### config.mk
export PLATFORM = asap7
export DESIGN_NAME = stage_collision_detector
export DESIGN_NICKNAME = d
export VERILOG_FILES = /design/src/rtl/stage_collision_detector.sv
export SDC_FILE = /design/constraint.sdc
export NUM_CORES = 1
export LEC_CHECK = 0
export BUFFER_PORTS_ARGS = -buffer_cell BUFx4_ASAP7_75t_R
export CORE_MARGIN = 1.5
export CORE_UTILIZATION = 45
export CORNER = BC
export DETAILED_ROUTE_END_ITERATION = 12
export PLACE_DENSITY_LB_ADDON = 0.08
export SETUP_SLACK_MARGIN = 40.0
export SLEW_MARGIN = 0
export SYNTH_ARGS = -nofsm -noshare
export SYNTH_HDL_FRONTEND = slang
export SYNTH_SLANG_ARGS = --single-unit
### constraint.sdc
# times in ps, capacitances in fF
create_clock -name slowClock -period 770 [get_ports slowClock]
set_clock_uncertainty 10 [all_clocks]
set_input_delay 38.5 -clock slowClock [delete_from_list [all_inputs] [get_ports slowClock]]
set_output_delay 38.5 -clock slowClock [all_outputs]
set_load 2 [all_outputs]
### src/rtl/stage_collision_detector.sv
// Stage collision detector: free-running scan that turns one player's
// position into the wall vector and KO flag for the physics coprocessor.
//
// Ports:
//   slowClock  : clock
//   reset      : synchronous, active-high reset
//   position   : [31:16] x (hitbox centre), [15:0] y (feet), signed
//   plat_table : NUM_PLAT entries of {x0, x1, y}, entry i at [48i+47:48i]
//   drop_in    : player requests drop-through of pass-through platforms
//   wall       : bit0 up, bit1 down, bit2 right, bit3 left, bit4 platform
//   ko         : hitbox origin outside the blast zone
//   update     : one-cycle pulse when wall/ko refresh
module stage_collision_detector #(
    parameter int NUM_PLAT  = 3,
    parameter int HALF_W    = 8,
    parameter int HEIGHT    = 24,
    parameter int TOL       = 2,
    parameter int STAGE_X0  = 40,
    parameter int STAGE_X1  = 280,
    parameter int STAGE_TOP = 60,
    parameter int CEIL      = 230,
    parameter int BLAST_L   = -64,
    parameter int BLAST_R   = 383,
    parameter int BLAST_B   = -64,
    parameter int BLAST_T   = 303,
    parameter int DROP_HOLD = 8
) (
    input  logic                    slowClock,
    input  logic                    reset,
    input  logic [31:0]             position,
    input  logic [48*NUM_PLAT-1:0]  plat_table,
    input  logic                    drop_in,
    output logic [31:0]             wall,
    output logic                    ko,
    output logic                    update
);

    localparam int DW = (DROP_HOLD < 1) ? 1 : $clog2(DROP_HOLD + 1);

    localparam logic signed [16:0] C_HW  = 17'(HALF_W);
    localparam logic signed [16:0] C_HT  = 17'(HEIGHT);
    localparam logic signed [16:0] C_TOL = 17'(TOL);
    localparam logic signed [16:0] C_SX0 = 17'(STAGE_X0);
    localparam logic signed [16:0] C_SX1 = 17'(STAGE_X1);
    localparam logic signed [16:0] C_TOP = 17'(STAGE_TOP);
    localparam logic signed [16:0] C_CEI = 17'(CEIL);
    localparam logic signed [16:0] C_BL  = 17'(BLAST_L);
    localparam logic signed [16:0] C_BR  = 17'(BLAST_R);
    localparam logic signed [16:0] C_BB  = 17'(BLAST_B);
    localparam logic signed [16:0] C_BT  = 17'(BLAST_T);

    typedef enum logic [1:0] {
        LATCH,
        SCAN,
        PUBLISH
    } state_t;

    state_t            state_q, state_d;
    logic [3:0]        idx_q, idx_d;
    logic [31:0]       pos_q, pos_d;
    logic              acc_q, acc_d;
    logic [3:0]        stg_q, stg_d;
    logic              kob_q, kob_d;
    logic [DW-1:0]     drop_q, drop_d;
    logic [31:0]       wall_q, wall_d;
    logic              ko_q, ko_d;
    logic              upd_q, upd_d;

    function automatic logic signed [16:0] sx(input logic [15:0] v);
        return {v[15], v};
    endfunction

    logic signed [16:0] px, py, l, r, t;
    logic signed [16:0] ex0, ex1, ey;
    logic [47:0]        ent;
    logic               hit, up_b, dn_b, rt_b, lf_b, ko_b, low;

    // Table entry under the scan index
    always_comb begin
        ent = '0;
        for (int i = 0; i < NUM_PLAT; i++) begin
            if (idx_q == 4'(i)) begin
                ent = plat_table[48*i +: 48];
            end
        end
    end

    always_comb begin
        px   = sx(pos_q[31:16]);
        py   = sx(pos_q[15:0]);
        l    = px - C_HW;
        r    = px + C_HW;
        t    = py + C_HT;
        ex0  = sx(ent[47:32]);
        ex1  = sx(ent[31:16]);
        ey   = sx(ent[15:0]);
        hit  = (l <= ex1) && (r >= ex0)
            && (ey - C_TOL <= py) && (py <= ey);
        // Side faces only count below the standing band
        low  = py < C_TOP - C_TOL;
        dn_b = (l <= C_SX1) && (r >= C_SX0)
            && (C_TOP - C_TOL <= py) && (py <= C_TOP);
        lf_b = low && (C_SX1 - C_TOL <= l) && (l <= C_SX1);
        rt_b = low && (C_SX0 <= r) && (r <= C_SX0 + C_TOL);
        up_b = t >= C_CEI;
        ko_b = (px < C_BL) || (px > C_BR)
            || (py < C_BB) || (py > C_BT);
    end

    always_comb begin
        state_d = state_q;
        idx_d   = idx_q;
        pos_d   = pos_q;
        acc_d   = acc_q;
        stg_d   = stg_q;
        kob_d   = kob_q;
        drop_d  = drop_q;
        wall_d  = wall_q;
        ko_d    = ko_q;
        upd_d   = 1'b0;
        unique case (state_q)
            LATCH: begin
                pos_d   = position;
                acc_d   = 1'b0;
                idx_d   = '0;
                state_d = SCAN;
            end
            SCAN: begin
                acc_d = acc_q | hit;
                stg_d = {lf_b, rt_b, dn_b, up_b};
                kob_d = ko_b;
                if (idx_q == 4'(NUM_PLAT - 1)) begin
                    idx_d   = '0;
                    state_d = PUBLISH;
                end else begin
                    idx_d = idx_q + 4'd1;
                end
            end
            PUBLISH: begin
                wall_d = {27'd0, 1'b0, stg_q};
                if (drop_in && acc_q) begin
                    drop_d = DW'(DROP_HOLD);
                end else if (drop_q != '0) begin
                    drop_d = drop_q - DW'(1);
                end else begin
                    wall_d[4] = acc_q;
                end
                ko_d    = kob_q;
                upd_d   = 1'b1;
                state_d = LATCH;
            end
            default: state_d = LATCH;
        endcase
    end

    always_ff @(posedge slowClock) begin
        if (reset) begin
            state_q <= LATCH;
            idx_q   <= '0;
            pos_q   <= '0;
            acc_q   <= 1'b0;
            stg_q   <= '0;
            kob_q   <= 1'b0;
            drop_q  <= '0;
            wall_q  <= '0;
            ko_q    <= 1'b0;
            upd_q   <= 1'b0;
        end else begin
            state_q <= state_d;
            idx_q   <= idx_d;
            pos_q   <= pos_d;
            acc_q   <= acc_d;
            stg_q   <= stg_d;
            kob_q   <= kob_d;
            drop_q  <= drop_d;
            wall_q  <= wall_d;
            ko_q    <= ko_d;
            upd_q   <= upd_d;
        end
    end

    assign wall   = wall_q;
    assign ko     = ko_q;
    assign update = upd_q;

endmodule
==> results of run 1 <==
flip-flops by register name, indices dropped and copies added (netlist names):
| signal | flops |
|---|---|
| acc_q | 1 |
| drop_q | 4 |
| idx_q | 4 |
| ko | 1 |
| kob_q | 1 |
| pos_q | 32 |
| state_q | 2 |
| stg_q | 4 |
| update | 1 |
| wall | 5 |
cells in the final DEF (no fill, tap or decap), types with 2 or more instances in the layout:
cell type / synthesis / routed
AND2x2: 27 / 27
AND3x1: 44 / 44
AND4x1: 22 / 22
AND5x1: 8 / 8
AO21x1: 74 / 74
AO221x1: 6 / 6
AO22x1: 4 / 4
AO32x1: 5 / 5
AOI211x1: 2 / 2
AOI21x1: 8 / 8
AOI22x1: 2 / 2
BUFx3: 3 / 2
BUFx4: 0 / 190
DFFHQNx1: 55 / 55
INVx1: 59 / 59
INVx3: 1 / 2
MAJx2: 14 / 14
NAND2x1: 63 / 62
NAND3x1: 5 / 5
NOR2x1: 36 / 36
OA211x2: 69 / 69
OA21x2: 93 / 93
OA221x2: 2 / 2
OA22x2: 11 / 11
OAI21x1: 23 / 23
OAI22x1: 10 / 10
OR2x2: 18 / 18
OR3x1: 43 / 43
OR4x1: 20 / 20
OR5x1: 4 / 4
TIELOx1: 1 / 27
XNOR2x2: 32 / 32
XOR2x2: 15 / 15
stage by stage:
step	area (um2)	cells
floorplan	99.8	917
global placement	114	1108
detailed placement	114	1108
CTS	115	1117
global route	115	1117
finish	115	1117
cell type report:
| cell class | count | area [um2] | share of cell area |
|---|---|---|---|
| tap | 108 | 3.15 | 0.0274 |
| sequential | 55 | 16.0 | 0.139 |
| multi-input combinational | 670 | 72.0 | 0.626 |
| clock inverter | 3 | 0.292 | 0.00254 |
| inverter | 61 | 2.71 | 0.0236 |
| tie | 27 | 1.18 | 0.0103 |
| clock buffer | 5 | 0.510 | 0.00444 |
| timing repair buffer | 188 | 19.1 | 0.166 |
power breakdown:
part           total [mW]  switching (mW)  internal (mW)  leakage, nW
combinational       0.226          0.0918          0.135         65.8
clock              0.0604          0.0414         0.0190        0.609
sequential          0.132          0.0184          0.113         8.88
cells by family after synthesis:
| logic type | count (synthesis) | synth area share |
|---|---|---|
| flops | 55 | 0.163 |
| compound gates | 313 | 0.351 |
| buf+inv | 165 | 0.108 |
| fa+ha+maj | 14 | 0.0186 |
| simple gates | 296 | 0.283 |
| xor+xnor | 47 | 0.0764 |
| other cells | 1 | 0.000443 |
worst max-delay path, delay by kind of cell (launching register included):
kind            cells  cell delay, ps
simple gates        4             101
compound gates      7             166
buf+inv             3             140
flops               1             108
routing by layer:
metal,part of all wire,vias up,GRT usage,wire length [um]
M5,0.045,0,0.0296,121
M3,0.43,564,0.175,1150
M4,0.12,111,0.0445,320
M7,0,-,0,0
M6,0,0,0,0
M2,0.41,4514,0.240,1110
M1,-,3387,-,-
final timing paths:
path                    to  slack, ps  cells past startpoint
setup reg to reg     acc_q        230                     14
setup / recovery     acc_q        230                     14
hold reg to reg   stg_q[1]         39                      2
hold / removal    pos_q[8]          3                      2
timing repair:
item,4_1_cts,5_1_grt
hold buffers,1,0
setup buffers,0,0
endpoints found under the hold margin,5,0
==> impl_metrics.tcl, run 1 <==
set metrics [dict create \
    status "finished clean" \
    final_antenna_net_count 0 \
    antennaDiodeCount 0 \
    pre_cts_ws_ps 232 \
    cp.required_ps 807 \
    first_pass_iters 3 \
    fmax_ghz 1.85 \
    relSlewSlack 0.0444 \
    holdWs_ps 2.95 \
    cp_slowest_cell "DFFHQNx1" \
    power_density_nw_per_um2 3640 \
    numCtsBuffers 5 \
    core-area_um2 215 \
    avgSynthCellArea_um2 0.111 \
    path_cells "INVx2, BUFx3, NAND2x1, BUFx3, OAI22x1, NAND2x1, OR4x1, OA211x2, OAI21x1, OR3x1, OA211x2, OA21x2, OA221x2, OA221x2" \
    worst_slack_ps 230 \
    grt_usage 0.0994 \
    vdd_drop_max_mv 1.06 \
    power.leakage_nw 75.3 \
    rows 54 \
    setup_tns_ps 0 \
    start_util 0.459 \
    drc_errors 0 \
    yosys.area.top_type "DFFHQNx1" \
    hpwlAfterDp_mm 2.13 \
    yosysWarningCount 1 \
    min_from "position[8]" \
    cp.arrival_ps 577 \
    area_growth_syn_to_layout_pct 16.6 \
    seq_area_frac_synth 0.163 \
    crit_path_end_kind "register" \
    clkLatencyLatePin_ps 48 \
    r2r-start "idx_q[1]" \
    die_x_um 17.8 \
    cts_sinks 55 \
    root_buffer "BUFx4" \
    synth_common_cells "BUFx2 (96), OA21x2 (93), AO21x1 (74)" \
    utilization 0.535 \
    drt_wl_total_mm 2.71 \
    synth_top_area_share 0.163 \
    fp.dieH_um 17.8 \
    viasPerCell 7.68 \
    synth_cell_types 46 \
    io_buffers 185 \
    max_stage_delay_ps 108 \
    vias 8576 \
    drive_gt1_frac 0.485 \
    cts_tree "done" \
    hold_path_class "input pin to register" \
    ys_seq_elements 55 \
    n_fill_cell 1247 \
    cts_resized 0 \
    finalCritPeriodShare 0.701 \
    grt_setup_unrepaired "false" \
    gp_congestion 0.565 \
    drt-initial-drc-count 220 \
    synth_cells 891 \
    grt_pass1_wl_mm 4.13 \
    nNetsFinal 1187 \
    grt_overflow_total 0 \
    grt_start_max_net_pins 66 \
    path_clk_slew_ps 27 \
    finalSetupViolations 0 \
    ys_top_cells_by_area "DFFHQNx1 (16%), OA21x2 (9.6%), OA211x2 (8.2%)" \
    wl_per_cell_um 2.42 \
    synth.most_common_cell "BUFx2" \
    ios 213 \
    min_period_ps 540 \
    syn_area_um2 98.7 \
    max-cap-violations 0 \
    async_flop_share 0 \
    crit_fanout 45 \
    synth_ff_type "DFFHQNx1" \
    grt_pass1_vias 7664 \
    dieArea_um2 317 \
    tightest_slew_ps 306 \
    worst-setup-path-type "register to register" \
    critPathLaunch "idx_q[1]" \
    cts_htree_levels 2 \
    setup.worst_path.start_class "register" \
    finalHoldViolations 0 \
    slew_violations 0 \
    clock_path_buffers 2 \
    finalPower_uw 419 \
]
Power figures use the tool's default switching activity.
==> run 2, diff against run 1 <==
- clock period: 770 -> 444 ps (I/O delays scaled with it)
==> run 2 against run 1 <==
Compared with the run above:
- setup slack worse by 180 ps
- core utilization up 3.4 points
- power increased by 79%
- die area is the same
- via count grew 5.0%
- register-to-register slack worse by 180 ps
- cell area increased by 6.4%
- clock power rose by 85%
- sequential share of layout area shrank 0.79 points
- combinational power increased by 83%
- final cell count up 7.9%
- critical path depth fell by 1
- largest cell class unchanged
==> impl_metrics.tcl, run 2 (same netlist as run 1, synthesis figures left out) <==
set metrics [dict create \
    cts_tree "done" \
    finalHoldViolations 0 \
    cts_htree_levels 2 \
    grt_overflow_total 0 \
    crit_path_end_kind "register" \
    grt_start_max_net_pins 47 \
    antennaDiodeCount 0 \
    cp.required_ps 482 \
    relSlewSlack 0.341 \
    status "finished clean" \
    vias 9007 \
    setup_tns_ps 0 \
    finalSetupViolations 0 \
    finalPower_uw 750 \
    grt_pass1_vias 8092 \
    cts_sinks 55 \
    largest_reg_flops 32 \
    start_util 0.459 \
    nNetsFinal 1275 \
    n_fill_cell 1265 \
    clkLatencyLatePin_ps 49 \
    grt_pass1_wl_mm 4.24 \
    dr_wl_m4_um 309 \
    viasPerCell 7.47 \
    wl_per_cell_um 2.30 \
    final_common_cell "BUFx4" \
    final_antenna_net_count 0 \
    power.leakage_nw 81.5 \
    final_cell_mix "BUFx4 (190), OA21x2 (93), AO21x1 (74), OA211x2 (69), BUFx2 (66)" \
    fp.dieH_um 17.8 \
    path_clk_slew_ps 30 \
    power_density_nw_per_um2 6130 \
    rows 54 \
    min_period_ps 396 \
    hpwlAfterDp_mm 2.18 \
    first_pass_iters 4 \
    vdd_drop_max_mv 2.01 \
    gp_congestion 0.580 \
    wl_m2_mm 1.16 \
    holdWs_ps 3.69 \
    ios 213 \
    io_buffers 185 \
    core-area_um2 215 \
    utilization 0.569 \
    tightest_slew_ps 211 \
    numCtsBuffers 5 \
    clock_path_buffers 2 \
    die_x_um 17.8 \
    slew_violations 0 \
    route.m3.wl_mm 1.17 \
    finalCritPeriodShare 0.891 \
    area_growth_syn_to_layout_pct 24.0 \
    dieArea_um2 317 \
    max-cap-violations 0 \
    drt_wl_total_mm 2.77 \
    top_layer_used "M5" \
    drt-initial-drc-count 130 \
    fmax_ghz 2.53 \
    multi_input_area_um2 72.0 \
    grt_setup_unrepaired "false" \
    setup.worst_path.start_class "register" \
    grt_usage 0.101 \
    regArea_um2 16.1 \
    hold_path_class "input pin to register" \
    worst-setup-path-type "register to register" \
    drive_gt1_frac 0.530 \
    crit_fanout 45 \
    top_register "pos_q" \
    cp.arrival_ps 434 \
    root_buffer "BUFx4" \
    drc_errors 0 \
]
[run 2: cell type report]
| type | instances | share of cell area |
|---|---|---|
| Timing Repair Buffer | 276 | 0.214 |
| Sequential cell | 55 | 0.132 |
| Clock inverter | 3 | 0.00488 |
| Inverter | 61 | 0.0222 |
| Tap cell | 108 | 0.0257 |
| Tie cell | 27 | 0.00965 |
| Clock buffer | 5 | 0.00417 |
| Multi-Input combinational cell | 670 | 0.588 |
[run 2: per-layer routing]
metal | GRT usage | up-vias
M1 | - | 3563
M2 | 0.245 | 4766
M3 | 0.180 | 555
M4 | 0.0403 | 123
M5 | 0.0314 | 0
M6 | 0 | 0
M7 | 0 | -
[run 2: critical path, cell delays in order, from the launching register on]
cell	delay [ps]
DFFHQNx2	56
AND3x4	35
NAND2x1	22
BUFx6f	28
OAI22x1	37
INVx1	19
OA21x2	18
OA211x2	21
OAI21x1	8
OR3x1	20
OA211x2	25
OA21x2	18
OA221x2	27
OA221x2	26
[run 2: power breakdown]
| group | internal, mW | total [mW] | switching, mW | leakage [nW] |
|---|---|---|---|---|
| Combinational | 0.245 | 0.414 | 0.168 | 71.8 |
| Sequential | 0.197 | 0.224 | 0.0276 | 9.06 |
| Clock | 0.0354 | 0.112 | 0.0765 | 0.708 |
[run 2: worst paths after layout]
check	startpoint	slack [ps]	endpoint	depth (start not counted)
worst max register to register	idx_q[3]	48	acc_q	13
worst min register to register	drop_q[3]	39	drop_q[3]	2
worst min-delay path	drop_in	4	drop_q[3]	5
worst max-delay path	idx_q[3]	48	acc_q	13
[run 2: what timing repair did]
action / CTS / global route
pin swaps: 0 / 2
setup buffers: 2 / 8
setup endpoints to repair: 1 / 1
hold buffers: 66 / 0
resized for setup: 1 / 5
hold endpoints to repair: 39 / 0
cloned: 0 / 0
[run 2: through the flow]
stage	worst slack, ps	area (um2)	instances
finish	48.2	122	1205
global route	40.9	122	1205
CTS	42.4	121	1197
detailed placement	19.5	115	1121
global placement	22.7	115	1121
floorplan	65.3	99.8	917
==> run 3, diff against run 2 <==
- CORE_UTILIZATION: 45 -> 40
- RECOVER_POWER: default -> 25
==> run 3 against run 2 <==
Compared with the run above:
- highest routed layer unchanged
- power is 3.6% higher
- global-route usage is 0.53 points lower
- combinational power hardly changed
- die area is 10% higher
- critical path depth is 2 lower
- critical path type unchanged
==> impl_metrics.tcl, run 3 (same netlist as run 1, synthesis figures left out) <==
set metrics [dict create \
    status "finished clean" \
    finalSetupViolations 0 \
    fmax_ghz 2.52 \
    numCtsBuffers 5 \
    cts_sinks 55 \
    power_density_nw_per_um2 6350 \
    dpl_cell_area_um2 115 \
    hold_path_class "input pin to register" \
    io_buffers 185 \
    viasPerCell 7.65 \
    top_register "pos_q" \
    grt_start_max_net_pins 47 \
    cts_htree_levels 2 \
    setup_tns_ps 0 \
    finalCritPeriodShare 0.894 \
    gp_congestion 0.572 \
    nNetsFinal 1270 \
    drt_wl_total_mm 2.91 \
    dieArea_um2 350 \
    clkLatencyLatePin_ps 50 \
    finalPower_uw 777 \
    grt_usage 0.0961 \
    p_int_uw 505 \
    finalHoldViolations 0 \
    comb_power_share 0.532 \
    final_antenna_net_count 0 \
    die_x_um 18.7 \
    vdd_drop_max_mv 1.85 \
    vias 9227 \
    switching_power_uw 272 \
    core-area_um2 241 \
    ios 213 \
    drt-initial-drc-count 172 \
    fin_area_um2 122 \
    cp.arrival_ps 435 \
    relSlewSlack 0.311 \
    drive_gt1_frac 0.527 \
    path_clk_slew_ps 27 \
    crit_fanout 16 \
    p_clk_frac 0.177 \
    final_cell_mix "BUFx4 (190), OA21x2 (93), AO21x1 (74), OA211x2 (69), BUFx2 (67)" \
    grt_overflow_total 0 \
    area_growth_syn_to_layout_pct 24.0 \
    cts_tree "done" \
    first_pass_iters 4 \
    rows 57 \
    clock_path_buffers 2 \
    netSwitchingFraction 0.350 \
    largest_reg_flops 32 \
    crit_path_end_kind "register" \
    hpwlAfterDp_mm 2.27 \
    grt_pass1_vias 8133 \
    wl_per_cell_um 2.41 \
    max-cap-violations 0 \
    fp.dieH_um 18.7 \
    start_util 0.409 \
    drc_errors 0 \
    tightest_slew_ps 220 \
    pwr-share-seq 0.290 \
    root_buffer "BUFx4" \
    power.leakage_nw 81.1 \
    worst-setup-path-type "register to register" \
    final_common_cell "BUFx4" \
    setup.worst_path.start_class "register" \
    grt_setup_unrepaired "false" \
    antennaDiodeCount 0 \
    cp.required_ps 482 \
    slew_violations 0 \
    grt_pass1_wl_mm 4.32 \
    min_period_ps 397 \
]
-- run 3: critical path: stages, from the launching register on --
cell	delay [ps]
DFFHQNx1	55
AND2x2	30
BUFx2	31
OA211x2	48
OR3x2	43
OR4x1	38
OR3x1	33
XOR2x2	29
OA21x2	16
NAND2x1	7
OA221x2	23
OA221x2	26
-- run 3: final cells by class --
cell class,instances,area (um2)
Clock buffer,6,0.948
Sequential cell,55,16.1
Timing Repair Buffer,271,25.7
Tap cell,114,3.32
Clock inverter,2,0.467
Inverter,61,2.71
Tie cell,27,1.18
Fill cell,1363,119
Multi-Input combinational cell,670,72.0
-- run 3: path summary, 6_finish.rpt --
kind / cells after the start / slack, ps / endpoint / start
worst max-delay path: 11 / 47 / acc_q / idx_q[3]
worst min register to register: 2 / 39 / drop_q[3] / drop_q[3]
worst max register to register: 11 / 47 / acc_q / idx_q[3]
worst min-delay path: 5 / 5 / drop_q[3] / drop_in
-- run 3: power by group through the flow --
stage	logic [mW]	clock network, mW	registers, mW
after floorplan	0.346	0	0.209
after global placement	0.395	0	0.233
after detailed placement	0.395	0	0.233
after CTS	0.410	0.140	0.225
after global routing	0.430	0.145	0.227
final	0.414	0.138	0.226
-- run 3: what timing repair did --
action	CTS	global route
setup endpoints to repair	1	1
endpoints found under the hold margin	39	0
setup buffers	3	7
resized for setup	2	1
pin swaps	0	3
hold buffers	66	0
cloned	0	0
-- run 3: stage by stage --
step | setup WS, ps | hold WS [ps] | utilization | cells
5_1_grt | 37.9 | 4.15 | 0.508 | 1206
4_1_cts | 43.6 | 4.24 | 0.505 | 1199
6_report | 47.1 | 4.95 | 0.508 | 1206
3_3_place_gp | 25.8 | 31.5 | 0.478 | 1122
2_1_floorplan | 65.3 | 23.3 | - | 917
3_5_place_dp | 20.0 | 31.9 | 0.478 | 1122
-- run 3: per-layer routing --
layer	global-route usage	up-vias	routed length, um
M7	0	-	0
M3	0.168	574	1220
M2	0.240	4986	1250
M1	-	3553	-
M5	0.0269	0	126
M6	0	0	0
M4	0.0366	114	312
